### config.mk
export PLATFORM = ihp-sg13g2
export DESIGN_NAME = wsg_sound_engine
export DESIGN_NICKNAME = d
export VERILOG_FILES = /design/src/rtl/wsg_sound_engine.sv
export SDC_FILE = /design/constraint.sdc
export NUM_CORES = 1
export LEC_CHECK = 0
export BUFFER_PORTS_ARGS = -buffer_cell sg13g2_buf_4
export CAP_MARGIN = 0
export CORE_MARGIN = 20
export CORE_UTILIZATION = 54
export DETAILED_ROUTE_END_ITERATION = 8
export PLACE_DENSITY = 0.77
export SYNTH_ARGS = -nofsm -noshare
export SYNTH_HDL_FRONTEND = slang
export SYNTH_SLANG_ARGS = --single-unit
export TNS_END_PERCENT = 50
### constraint.sdc
create_clock -name clk_pixel -period 2.7 [get_ports clk_pixel]
set_clock_uncertainty 0.05 [all_clocks]
set_input_delay 0.27 -clock clk_pixel [delete_from_list [all_inputs] [get_ports clk_pixel]]
set_output_delay 0.27 -clock clk_pixel [all_outputs]
set_load 0.02 [all_outputs]
### src/rtl/wsg_sound_engine.sv
// wsg_sound_engine: Namco WSG 3-voice wavetable generator, one voice per step, mixed mono sample out.
module wsg_sound_engine #(
  parameter int PIXEL_CLOCK = 39250000,
  parameter int STEP_RATE   = 72000
) (
  input  logic       clk_pixel,
  input  logic       reset_n,
  input  logic       wr_stb,
  input  logic [4:0] wr_addr,
  input  logic [3:0] wr_data,
  input  logic       sound_en,
  output logic       prom_rd,
  output logic [7:0] prom_addr,
  output logic       prom_sel,
  input  logic [3:0] prom_data,
  output logic [9:0] sample,
  output logic       sample_valid
);
  localparam int DIV = PIXEL_CLOCK / STEP_RATE;
  localparam int CW = $clog2(DIV);
  typedef enum logic [1:0] {IDLE, ADV, FETCH, MAC} state_t;
  state_t state, state_nxt;
  logic [3:0] regs [32];
  logic [19:0] phase [3];
  logic [CW-1:0] cnt;
  logic [1:0] v;
  logic [9:0] acc;
  logic tick;
  logic [4:0] b;
  logic [3:0] wave, vol_eff;
  logic [19:0] freq, phase_nxt;
  logic [4:0] d;
  logic [9:0] term;
  assign tick = cnt == CW'(DIV - 1);
  // register base for voice v is 5*v
  assign b = (v == 2'd0) ? 5'd0 : (v == 2'd1) ? 5'd5 : 5'd10;
  assign wave = regs[5'h05 + b];
  assign vol_eff = sound_en ? regs[5'h15 + b] : 4'h0;
  assign freq = {regs[5'h14 + b], regs[5'h13 + b], regs[5'h12 + b], regs[5'h11 + b],
                 (v == 2'd0) ? regs[5'h10] : 4'h0};
  assign phase_nxt = phase[v] + freq;
  // PROM nibble biased to signed -8..7; product truncated to 10-bit two's complement
  assign d = {1'b0, prom_data} - 5'd8;
  assign term = {6'd0, vol_eff} * {{5{d[4]}}, d};
  always_ff @(posedge clk_pixel or negedge reset_n)
    if (!reset_n) state <= IDLE;
    else state <= state_nxt;
  always_comb begin
    state_nxt = IDLE;
    case (state)
      IDLE:    state_nxt = tick ? ADV : IDLE;
      ADV:     state_nxt = FETCH;
      FETCH:   state_nxt = MAC;
      default: state_nxt = IDLE;
    endcase
  end
  always_ff @(posedge clk_pixel or negedge reset_n) begin
    if (!reset_n) begin
      for (int i = 0; i < 32; i++) regs[i] <= 4'h0;
      for (int i = 0; i < 3; i++) phase[i] <= 20'h0;
      cnt <= '0;
      v <= 2'd0;
      acc <= 10'd0;
      prom_rd <= 1'b0;
      prom_addr <= 8'h00;
      prom_sel <= 1'b0;
      sample <= 10'd0;
      sample_valid <= 1'b0;
    end else begin
      if (wr_stb) regs[wr_addr] <= wr_data;
      cnt <= tick ? '0 : cnt + 1'b1;
      prom_rd <= state == ADV;
      sample_valid <= 1'b0;
      if (state == ADV) begin
        phase[v] <= phase_nxt;
        prom_addr <= {wave[2:0], phase_nxt[17:13]};
        prom_sel <= wave[3];
      end
      if (state == MAC) begin
        if (v == 2'd2) begin
          sample <= acc + term;
          sample_valid <= 1'b1;
          acc <= 10'd0;
          v <= 2'd0;
        end else begin
          acc <= acc + term;
          v <= v + 2'd1;
        end
      end
    end
  end
endmodule

==> results of run 1 <==
cell families after synthesis:
| family | count (synthesis) | synth area share |
|---|---|---|
| simple gates | 330 | 0.1635 |
| compound gates | 193 | 0.1121 |
| flops | 165 | 0.4657 |
| mux | 148 | 0.1550 |
| buf+inv | 101 | 0.04432 |
| xor+xnor | 71 | 0.05937 |
worst max-delay path, stage by stage, from the launching register on:
cell and delay, ns:
dfrbpq_2 0.21, mux2_2 0.19, o21ai_1 0.25, buf_1 0.14, nor2_2 0.05, nor4_2 0.15, buf_2 0.11, or4_1 0.09
nand2_1 0.12, mux2_1 0.20, and4_1 0.18, nor3_1 0.05, a221oi_1 0.19, buf_2 0.14, nand3_1 0.12, xor2_1 0.14
o21ai_1 0.10
state kept, by name, summed over array words and instances (netlist names):
register	count
phase	50
prom_sel	1
prom_addr	8
cnt	10
prom_rd	1
v	2
sample	10
sample_valid	1
state	2
acc	10
regs	70
layout make-up:
class,count,area [sq um],area share
multi-input combinational,742,8566,0.4285
sequential,165,8085,0.4045
timing repair buffer,184,1655,0.08278
clock buffer,49,1504,0.07525
inverter,28,152.4,0.007625
clock inverter,5,27.22,0.001362
placed cells by master, fill, tap and decap left out:
| cell type | count |
|---|---|
| dfrbpq_1 | 164 |
| mux2_1 | 145 |
| buf_1 | 131 |
| nand2_1 | 105 |
| o21ai_1 | 74 |
| nor2_1 | 70 |
| a21oi_1 | 55 |
| xnor2_1 | 53 |
| buf_4 | 41 |
| inv_1 | 33 |
| buf_8 | 33 |
| a22oi_1 | 28 |
| and2_1 | 26 |
| nand3_1 | 25 |
| nand2b_1 | 20 |
| a21o_1 | 19 |
| xor2_1 | 18 |
| buf_16 | 16 |
| a221oi_1 | 14 |
| or2_1 | 12 |
| buf_2 | 12 |
| nor3_1 | 11 |
| and3_1 | 10 |
| nand4_1 | 9 |
| nor2b_1 | 9 |
| nor4_1 | 6 |
| and4_1 | 6 |
| or3_1 | 5 |
| nand3b_1 | 5 |
| mux2_2 | 3 |
| a21oi_2 | 3 |
| nor4_2 | 3 |
| or4_1 | 2 |
| nor2_2 | 2 |
| nor3_2 | 2 |
| nor2b_2 | 1 |
| nand2_2 | 1 |
| dfrbpq_2 | 1 |
power by group through the flow:
| stage | sequential [mW] | combinational, mW | clock, mW |
|---|---|---|---|
| 2_1_floorplan | 3.60 | 0.623 | 0 |
| 3_3_place_gp | 3.63 | 0.826 | 0 |
| 3_5_place_dp | 3.63 | 0.844 | 0 |
| 4_1_cts | 3.61 | 0.852 | 2.57 |
| 5_1_grt | 3.62 | 0.983 | 2.69 |
| 6_report | 3.61 | 0.894 | 2.55 |
metrics by stage:
step | cell area, sq um | std cells | hold slack (ns) | util
3_3_place_gp | 18240 | 1101 | 0.1499 | 0.5860
4_1_cts | 19780 | 1155 | 0.02541 | 0.6353
6_report | 19990 | 1173 | 0.05177 | 0.6421
5_1_grt | 19990 | 1173 | 0.03431 | 0.6421
2_1_floorplan | 17360 | 1008 | 0.1981 | -
3_5_place_dp | 18240 | 1101 | 0.1507 | 0.5860
how the worst min path moves through the flow:
stage                      to       start  slack [ns]
finish               regs[86]  wr_data[2]        0.05
global route         regs[86]  wr_data[2]        0.03
CTS                  regs[86]  wr_data[2]        0.03
detailed placement  phase[23]   phase[23]        0.15
global placement    phase[23]   phase[23]        0.15
floorplan           phase[23]   phase[23]        0.20
timing repair:
action | in CTS | in global routing
pin swaps | 0 | 31
setup buffers | 0 | 18
setup endpoints to repair | 4 | 17
hold buffers | 0 | 0
gates resized for setup | 2 | 13
endpoints found under the hold margin | 0 | 0
layer usage:
metal   vias to the layer above  global-route usage
Metal1                     3965                   -
Metal2                     3589              0.2309
Metal3                      225              0.1363
Metal5                        -                   0
Metal4                        0                   0
==> impl_metrics.json, run 1 <==
{
  "num-nets-final": 1187,
  "pre_cts_slack_ns": 0.02439,
  "period_needed_ns": 2.607,
  "worst_slew_pin_slew_ns": 0.6057,
  "p_leak_nw": 834.5,
  "start_kind": "flop",
  "gp_congestion": 0.5069,
  "path_max_fanout": 5,
  "power_mw": 7.053,
  "synthTopCellsByCount": "165 x dfrbpq_1, 145 x mux2_1, 106 x nand2_1, 74 x o21ai_1, 71 x nor2_1",
  "wl_metal3_microns": 13470,
  "core_sq_um": 31130,
  "power.internal_mw": 5.710,
  "metal2_length_microns": 17090,
  "synth_cell_types": 33,
  "layout-drive-gt1-share": 0.1006,
  "vias_per_cell": 6.632,
  "synth-seq-area-share": 0.4657,
  "drt_iter0_drc": 392,
  "maxSlewHeadroom": 0.7584,
  "rsz0062_at_grt": "yes",
  "ant_nets": 0,
  "clk_latency_ns": 0.38,
  "fill_cells": 1498,
  "routed_wl_microns": 31780,
  "syn_inst": 1008,
  "worstRegToRegCells": 16,
  "violations": "max-fanout violations",
  "cts_tree": "done",
  "drv_fanout": 1,
  "power.density_nw_per_um2": 352.9,
  "dp_hpwl_microns": 23750,
  "ios": 38,
  "antenna_found_initial": 0,
  "avgSynthCellArea_sq_um": 17.22,
  "track_usage": 0.08915,
  "die_area_sq_um": 48090,
  "synth_area_sq_um": 17360,
  "ff2ff_setup_slack_ns": 0.09,
  "fmax_mhz": 383.5,
  "outcome": "complete, but fails checks",
  "synth_ff_type": "dfrbpq_1",
  "wl_per_cell_microns": 27.09,
  "area_growth_pct": 15.16,
  "synth_top_area_frac": 0.4657,
  "hp-class": "in -> reg",
  "nWellTaps": 0,
  "final.setup.tns_ns": 0,
  "via_count": 7779,
  "fp.dieW_microns": 219.3,
  "arrival_ns": 2.80,
  "cts.reportedPaths.clkPinSlew_ns": 0.02,
  "required_ns": 2.89,
  "drc": 0,
  "grt_max_degree": 17,
  "initial_core_util": 0.5576,
  "worst_slack_ns": 0.09255,
  "clkPwrFrac": 0.362,
  "ys_warn_count": 1,
  "synthTopCellsByArea": "dfrbpq_1 47%, mux2_1 15%, nand2_1 4.4%",
  "ir_drop_uv": 7266,
  "grt_first_pass_wirelength_microns": 50910,
  "cts_root_buffer": "buf_8",
  "syn_nets": 1025,
  "hold_viol": 0,
  "p_seq_frac": 0.512,
  "cts.path.max_buffers": 3,
  "reg2reg_from": "v[0]",
  "cts_sinks": 165,
  "die_y_microns": 219.3,
  "drv_slew": 0,
  "io_buffers": 37,
  "netSwitchingPower_mw": 1.342,
  "maxCapViolCount": 0,
  "grt_pass1_vias": 7839,
  "crit_type": "reg -> reg",
  "fin_crit_sh": 0.9657,
  "overflow": 0,
  "wl_metal4_microns": 1215,
  "p_comb_frac": 0.127,
  "ys_ff_latch": 165,
  "core.rowCount": 46,
  "cts_buffers": 49,
  "worstSetupStartpoint": "v[0]",
  "synth_top_cell_by_area": "dfrbpq_1",
  "setup_viol": 0,
  "htreeDepth": 5,
  "drt_first_pass_iters": 4,
  "swShare": 0.1903,
  "synth_most_common_cell": "dfrbpq_1",
  "whs_path_depth": 2,
  "antenna-diode-count": 0,
  "worst_setup_path_end_kind": "flop",
  "rr_endpoint": "acc[8]",
  "critPathCapture": "acc[8]",
  "top_layer_used": "Metal4"
}
Note: power is estimated with default switching activity, not from simulation.
==> inputs of run 2 (changes only) <==
--- a/config.mk
+++ b/config.mk
@@ -5,12 +5,12 @@
 export SDC_FILE = /design/constraint.sdc
 export NUM_CORES = 1
 export LEC_CHECK = 0
-export BUFFER_PORTS_ARGS = -buffer_cell sg13g2_buf_4
 export CAP_MARGIN = 0
 export CORE_MARGIN = 20
-export CORE_UTILIZATION = 54
+export CORE_UTILIZATION = 55
 export DETAILED_ROUTE_END_ITERATION = 8
-export PLACE_DENSITY = 0.77
+export DONT_BUFFER_PORTS = 1
+export PLACE_DENSITY = 0.76
 export SYNTH_ARGS = -nofsm -noshare
 export SYNTH_HDL_FRONTEND = slang
 export SYNTH_SLANG_ARGS = --single-unit
==> constraint.sdc (replaced) <==
create_clock -name clk_pixel -period 2.7 [get_ports clk_pixel]
set_clock_uncertainty 0.05 [all_clocks]
set_input_delay 0.27 -clock clk_pixel [delete_from_list [all_inputs] [get_ports clk_pixel]]
set_output_delay 0.27 -clock clk_pixel [all_outputs]
set_load 0.005 [all_outputs]
==> impl_metrics.json, run 2 (synthesized netlist as in run 1, its figures left out) <==
{
  "final_cell_mix": "164 x dfrbpq_1, 144 x mux2_1, 106 x nand2_1",
  "via_count": 7628,
  "final.setup.tns_ns": 0,
  "crit_type": "reg -> reg",
  "fin_crit_sh": 0.9925,
  "power.density_nw_per_um2": 361.9,
  "cpPeakStageDelay_ns": 0.27,
  "grt_first_pass_wirelength_microns": 49130,
  "setup_viol": 0,
  "cts_sinks": 165,
  "final-seq-area_sq_um": 8085,
  "metal2_length_microns": 17250,
  "grt_pass1_vias": 7469,
  "worst_setup_path_end_kind": "flop",
  "drv_slew": 0,
  "cts_buffers": 49,
  "ios": 38,
  "rsz0062_at_grt": "yes",
  "drc": 0,
  "violations": "negative hold slack, max-fanout violations",
  "core.rowCount": 46,
  "fill_cells": 1507,
  "clk_latency_ns": 0.37,
  "path_cells": "mux2_2 -> o21ai_1 -> buf_1 -> nor3_2 -> o21ai_1 -> and3_1 -> a221oi_1 -> buf_2 -> buf_1 -> o21ai_1 -> and4_1 -> nor3_2 -> a221oi_1 -> buf_2 -> nand3_1 -> xor2_1 -> o21ai_1",
  "required_ns": 2.89,
  "vias_per_cell": 6.854,
  "cts.reportedPaths.clkPinSlew_ns": 0.03,
  "cts.path.max_buffers": 3,
  "multi_input_area_sq_um": 8613,
  "die_y_microns": 217.7,
  "drt_iter0_drc": 421,
  "io_buffers": 0,
  "outcome": "complete, but fails checks",
  "overflow": 0,
  "worst_slew_pin_slew_ns": 0.5734,
  "track_usage": 0.08682,
  "regMostFlops": "regs",
  "period_needed_ns": 2.680,
  "dp_hpwl_microns": 21730,
  "cp_common_cell": "o21ai_1",
  "num-nets-final": 1127,
  "ant_nets": 0,
  "hold_viol": 14,
  "wl_metal4_microns": 1156,
  "arrival_ns": 2.87,
  "cts_tree": "done",
  "area_growth_pct": 11.82,
  "fmax_mhz": 373.2,
  "layout-drive-gt1-share": 0.08985,
  "nWellTaps": 0,
  "wl_metal3_microns": 13200,
  "hp-class": "in -> async",
  "postLayoutCoreUtil": 0.6303,
  "reg_top3": "regs: 70 flops, phase: 50 flops",
  "grt_max_degree": 165,
  "worstRegToRegCells": 17,
  "maxSlewHeadroom": 0.7713,
  "drt_first_pass_iters": 5,
  "gp_congestion": 0.4921,
  "htreeDepth": 5,
  "core_sq_um": 30800,
  "fp.dieW_microns": 217.7,
  "antenna-diode-count": 0,
  "critPathSlowestCell": "o21ai_1",
  "ir_drop_uv": 4787,
  "path_max_fanout": 5,
  "p_leak_nw": 840.8,
  "holdWs_ns": -0.02652,
  "mostFrequentLayoutCell": "dfrbpq_1",
  "cts_root_buffer": "buf_8",
  "wl_per_cell_microns": 28.40,
  "antenna_found_initial": 0,
  "maxCapViolCount": 0,
  "initial_core_util": 0.5636,
  "die_area_sq_um": 47370,
  "start_kind": "flop",
  "largest_register_ffs": 70,
  "drv_fanout": 1,
  "routed_wl_microns": 31610
}
[run 2: routing by layer]
layer | GRT usage | up-vias | part of all wire
Metal5 | 0 | - | 0
Metal4 | 0.001758 | 0 | 0.037
Metal3 | 0.1281 | 211 | 0.42
Metal2 | 0.2291 | 3574 | 0.55
Metal1 | - | 3843 | -
[run 2: power by group]
group / switching, mW / internal (mW)
combinational: 0.443 / 0.409
clock: 0.802 / 1.76
sequential: 0.0794 / 3.53
[run 2: final cells by class]
| class | count | share of cell area |
|---|---|---|
| sequential | 165 | 0.4165 |
| clock inverter | 5 | 0.001402 |
| clock buffer | 49 | 0.07749 |
| inverter | 28 | 0.007852 |
| timing repair buffer | 124 | 0.05300 |
| multi-input combinational | 742 | 0.4437 |
[run 2: worst paths after layout]
kind	start	to	slack (ns)
min reg2reg	phase[3]	phase[3]	0.16
max	v[0]	sample[8]	0.02
max in group asynchronous	reset_n	prom_rd	2.22
min in group clk_pixel	wr_addr[4]	regs[87]	0.09
min	reset_n	phase[14]	-0.03
max reg2reg	v[0]	sample[8]	0.02
[run 2: metrics by stage]
step                instance area (sq um)  instances  setup WS (ns)  power [mW]
floorplan                           17360       1008         0.2046       4.226
global placement                    17380       1021        0.05726       4.375
detailed placement                  17380       1021       -0.07034       4.399
CTS                                 19050       1085       0.006230       6.976
global route                        19410       1113        -0.1332       7.234
finish                              19410       1113        0.02016       7.025
[run 2: repair_timing]
item | in CTS | in global routing
resized for setup | 0 | 34
hold buffers | 7 | 1
setup buffers | 3 | 19
hold endpoints to repair | 70 | 2
setup endpoints to repair | 4 | 32
pin swaps | 2 | 34
[run 2: worst max-delay path: cells and delay by family (launching register included)]
kind | cells | cell delay (ns)
AO/OA/AOI/OAI | 6 | 0.84
XOR/XNOR | 1 | 0.15
buffers and inverters | 4 | 0.50
flip-flops | 1 | 0.22
multiplexers | 1 | 0.21
AND/OR/NAND/NOR | 5 | 0.57
==> inputs of run 3 (changes only) <==
==> constraint.sdc (replaced) <==
create_clock -name clk_pixel -period 2.7 [get_ports clk_pixel]
set_clock_uncertainty 0.05 [all_clocks]
set_input_delay 0.54 -clock clk_pixel [delete_from_list [all_inputs] [get_ports clk_pixel]]
set_output_delay 0.54 -clock clk_pixel [all_outputs]
set_load 0.005 [all_outputs]
==> impl_metrics.json, run 3 (synthesized netlist as in run 1, its figures left out) <==
{
  "outcome": "complete, but fails checks",
  "violations": "max-fanout violations",
  "power_mw": 6.997,
  "hp-class": "reg -> reg",
  "cts_buffers": 49,
  "dpl_cell_area_sq_um": 17350,
  "die_y_microns": 217.7,
  "fp.dieW_microns": 217.7,
  "holdWs_ns": 0.1585,
  "dp.cells": 1016,
  "worst_slew_pin_slew_ns": 0.5633,
  "crit_type": "reg -> reg",
  "final-seq-area_sq_um": 8087,
  "postLayoutCoreUtil": 0.6230,
  "layout-drive-gt1-share": 0.08644,
  "overflow": 0,
  "worst_setup_path_end_kind": "flop",
  "cts_sinks": 165,
  "finalInstanceArea_sq_um": 19190,
  "num-nets-final": 1113,
  "final.setup.tns_ns": 0,
  "wl_per_cell_microns": 28.27,
  "rsz0062_at_grt": "yes",
  "die_area_sq_um": 47370,
  "netSwitchingPower_mw": 1.303,
  "maxSlewHeadroom": 0.7753,
  "hold_viol": 0,
  "largest_register_ffs": 70,
  "setup_viol": 0,
  "regMostFlops": "regs",
  "worst_slack_ns": 0.1034,
  "track_usage": 0.08568,
  "cts_root_buffer": "buf_8",
  "holdBufCountCts": 0,
  "grt_max_degree": 166,
  "antenna_found_initial": 0,
  "final_cell_mix": "163 x dfrbpq_1, 143 x mux2_1, 103 x nand2_1",
  "core.rowCount": 46,
  "gp_congestion": 0.4890,
  "multi_input_area_sq_um": 8544,
  "drc": 0,
  "via_count": 7509,
  "initial_core_util": 0.5636,
  "drv_slew": 0,
  "required_ns": 2.89,
  "vias_per_cell": 6.833,
  "drv_fanout": 1,
  "maxCapViolCount": 0,
  "power.density_nw_per_um2": 364.7,
  "reg2reg_from": "v[0]",
  "routed_wl_microns": 31070,
  "ir_drop_uv": 11930,
  "grt_first_pass_wirelength_microns": 48550,
  "area_growth_pct": 10.54,
  "cts.reportedPaths.clkPinSlew_ns": 0.03,
  "hp-start": "phase[3]",
  "cts_tree": "done",
  "drt_iter0_drc": 424,
  "p_seq_frac": 0.516,
  "path_max_fanout": 5,
  "fin_cells": 1099,
  "arrival_ns": 2.79,
  "drt_first_pass_iters": 5,
  "nWellTaps": 0,
  "grt_pass1_vias": 7466,
  "worstRegToRegCells": 16,
  "whs_path_depth": 0,
  "ff2ff_setup_slack_ns": 0.10,
  "htreeDepth": 5,
  "power.internal_mw": 5.693,
  "dp_hpwl_microns": 21590,
  "swShare": 0.1862,
  "cts.path.max_buffers": 3,
  "start_kind": "flop",
  "pre_cts_slack_ns": -0.06515,
  "core_sq_um": 30800,
  "ios": 38,
  "period_needed_ns": 2.597,
  "min_to": "phase[3]",
  "fill_cells": 1494,
  "clkPwrFrac": 0.367,
  "fin_crit_sh": 0.9617,
  "clk_latency_ns": 0.37,
  "antenna-diode-count": 0,
  "io_buffers": 0,
  "ant_nets": 0,
  "mostFrequentLayoutCell": "dfrbpq_1",
  "reg_top3": "regs: 70 flops, phase: 50 flops",
  "fmax_mhz": 385.1,
  "p_leak_nw": 855.6,
  "rr_endpoint": "sample[8]",
  "p_comb_frac": 0.118
}
run 3: per-layer routing:
| layer | up-vias | wire [microns] | part of all wire | GRT usage |
|---|---|---|---|---|
| Metal4 | 4 | 1180 | 0.038 | 0.001295 |
| Metal2 | 3492 | 16740 | 0.54 | 0.2241 |
| Metal1 | 3804 | - | - | - |
| Metal3 | 209 | 13110 | 0.42 | 0.1283 |
| Metal5 | - | 45 | 0.0014 | 0 |
run 3: final cells by class:
| type | instances | share of cell area |
|---|---|---|
| clock buffer | 49 | 0.07839 |
| clock inverter | 5 | 0.001418 |
| inverter | 28 | 0.007943 |
| multi-input combinational | 742 | 0.4453 |
| sequential | 165 | 0.4215 |
| timing repair buffer | 110 | 0.04548 |
run 3: worst max path at each step:
stage	from	endpoint	slack [ns]
after floorplan	prom_data[1]	acc[9]	0.05
after global placement	sound_en	acc[9]	0.005
after detailed placement	sound_en	sample[9]	-0.07
after CTS	v[1]	acc[9]	0.001
after global routing	v[0]	acc[8]	-0.08
final	v[0]	sample[8]	0.10
run 3: repair_timing:
action                                  CTS  global route
resized for setup                         3            22
setup buffers                             0            29
gates cloned                              0             0
endpoints found under the setup margin   19            28
pin swaps                                 5            30
run 3: worst max-delay path, cell delays in order (launching register included):
cell and delay, ns:
dfrbpq_2 0.21, mux2_2 0.21, mux2_1 0.14, buf_2 0.11, nand2_1 0.08, xor2_1 0.18, xnor2_1 0.16, o21ai_1 0.15
buf_1 0.11, a21oi_2 0.09, and4_1 0.21, nor3_1 0.06, a221oi_1 0.19, buf_2 0.14, nand3_1 0.12, xor2_1 0.16
o21ai_1 0.11
run 3: power by group through the flow:
stage	Sequential, mW	Clock, mW	Combinational (mW)
global placement	3.63	0	0.747
floorplan	3.60	0	0.623
finish	3.61	2.57	0.823
CTS	3.61	2.58	0.769
detailed placement	3.63	0	0.764
global route	3.62	2.69	0.903
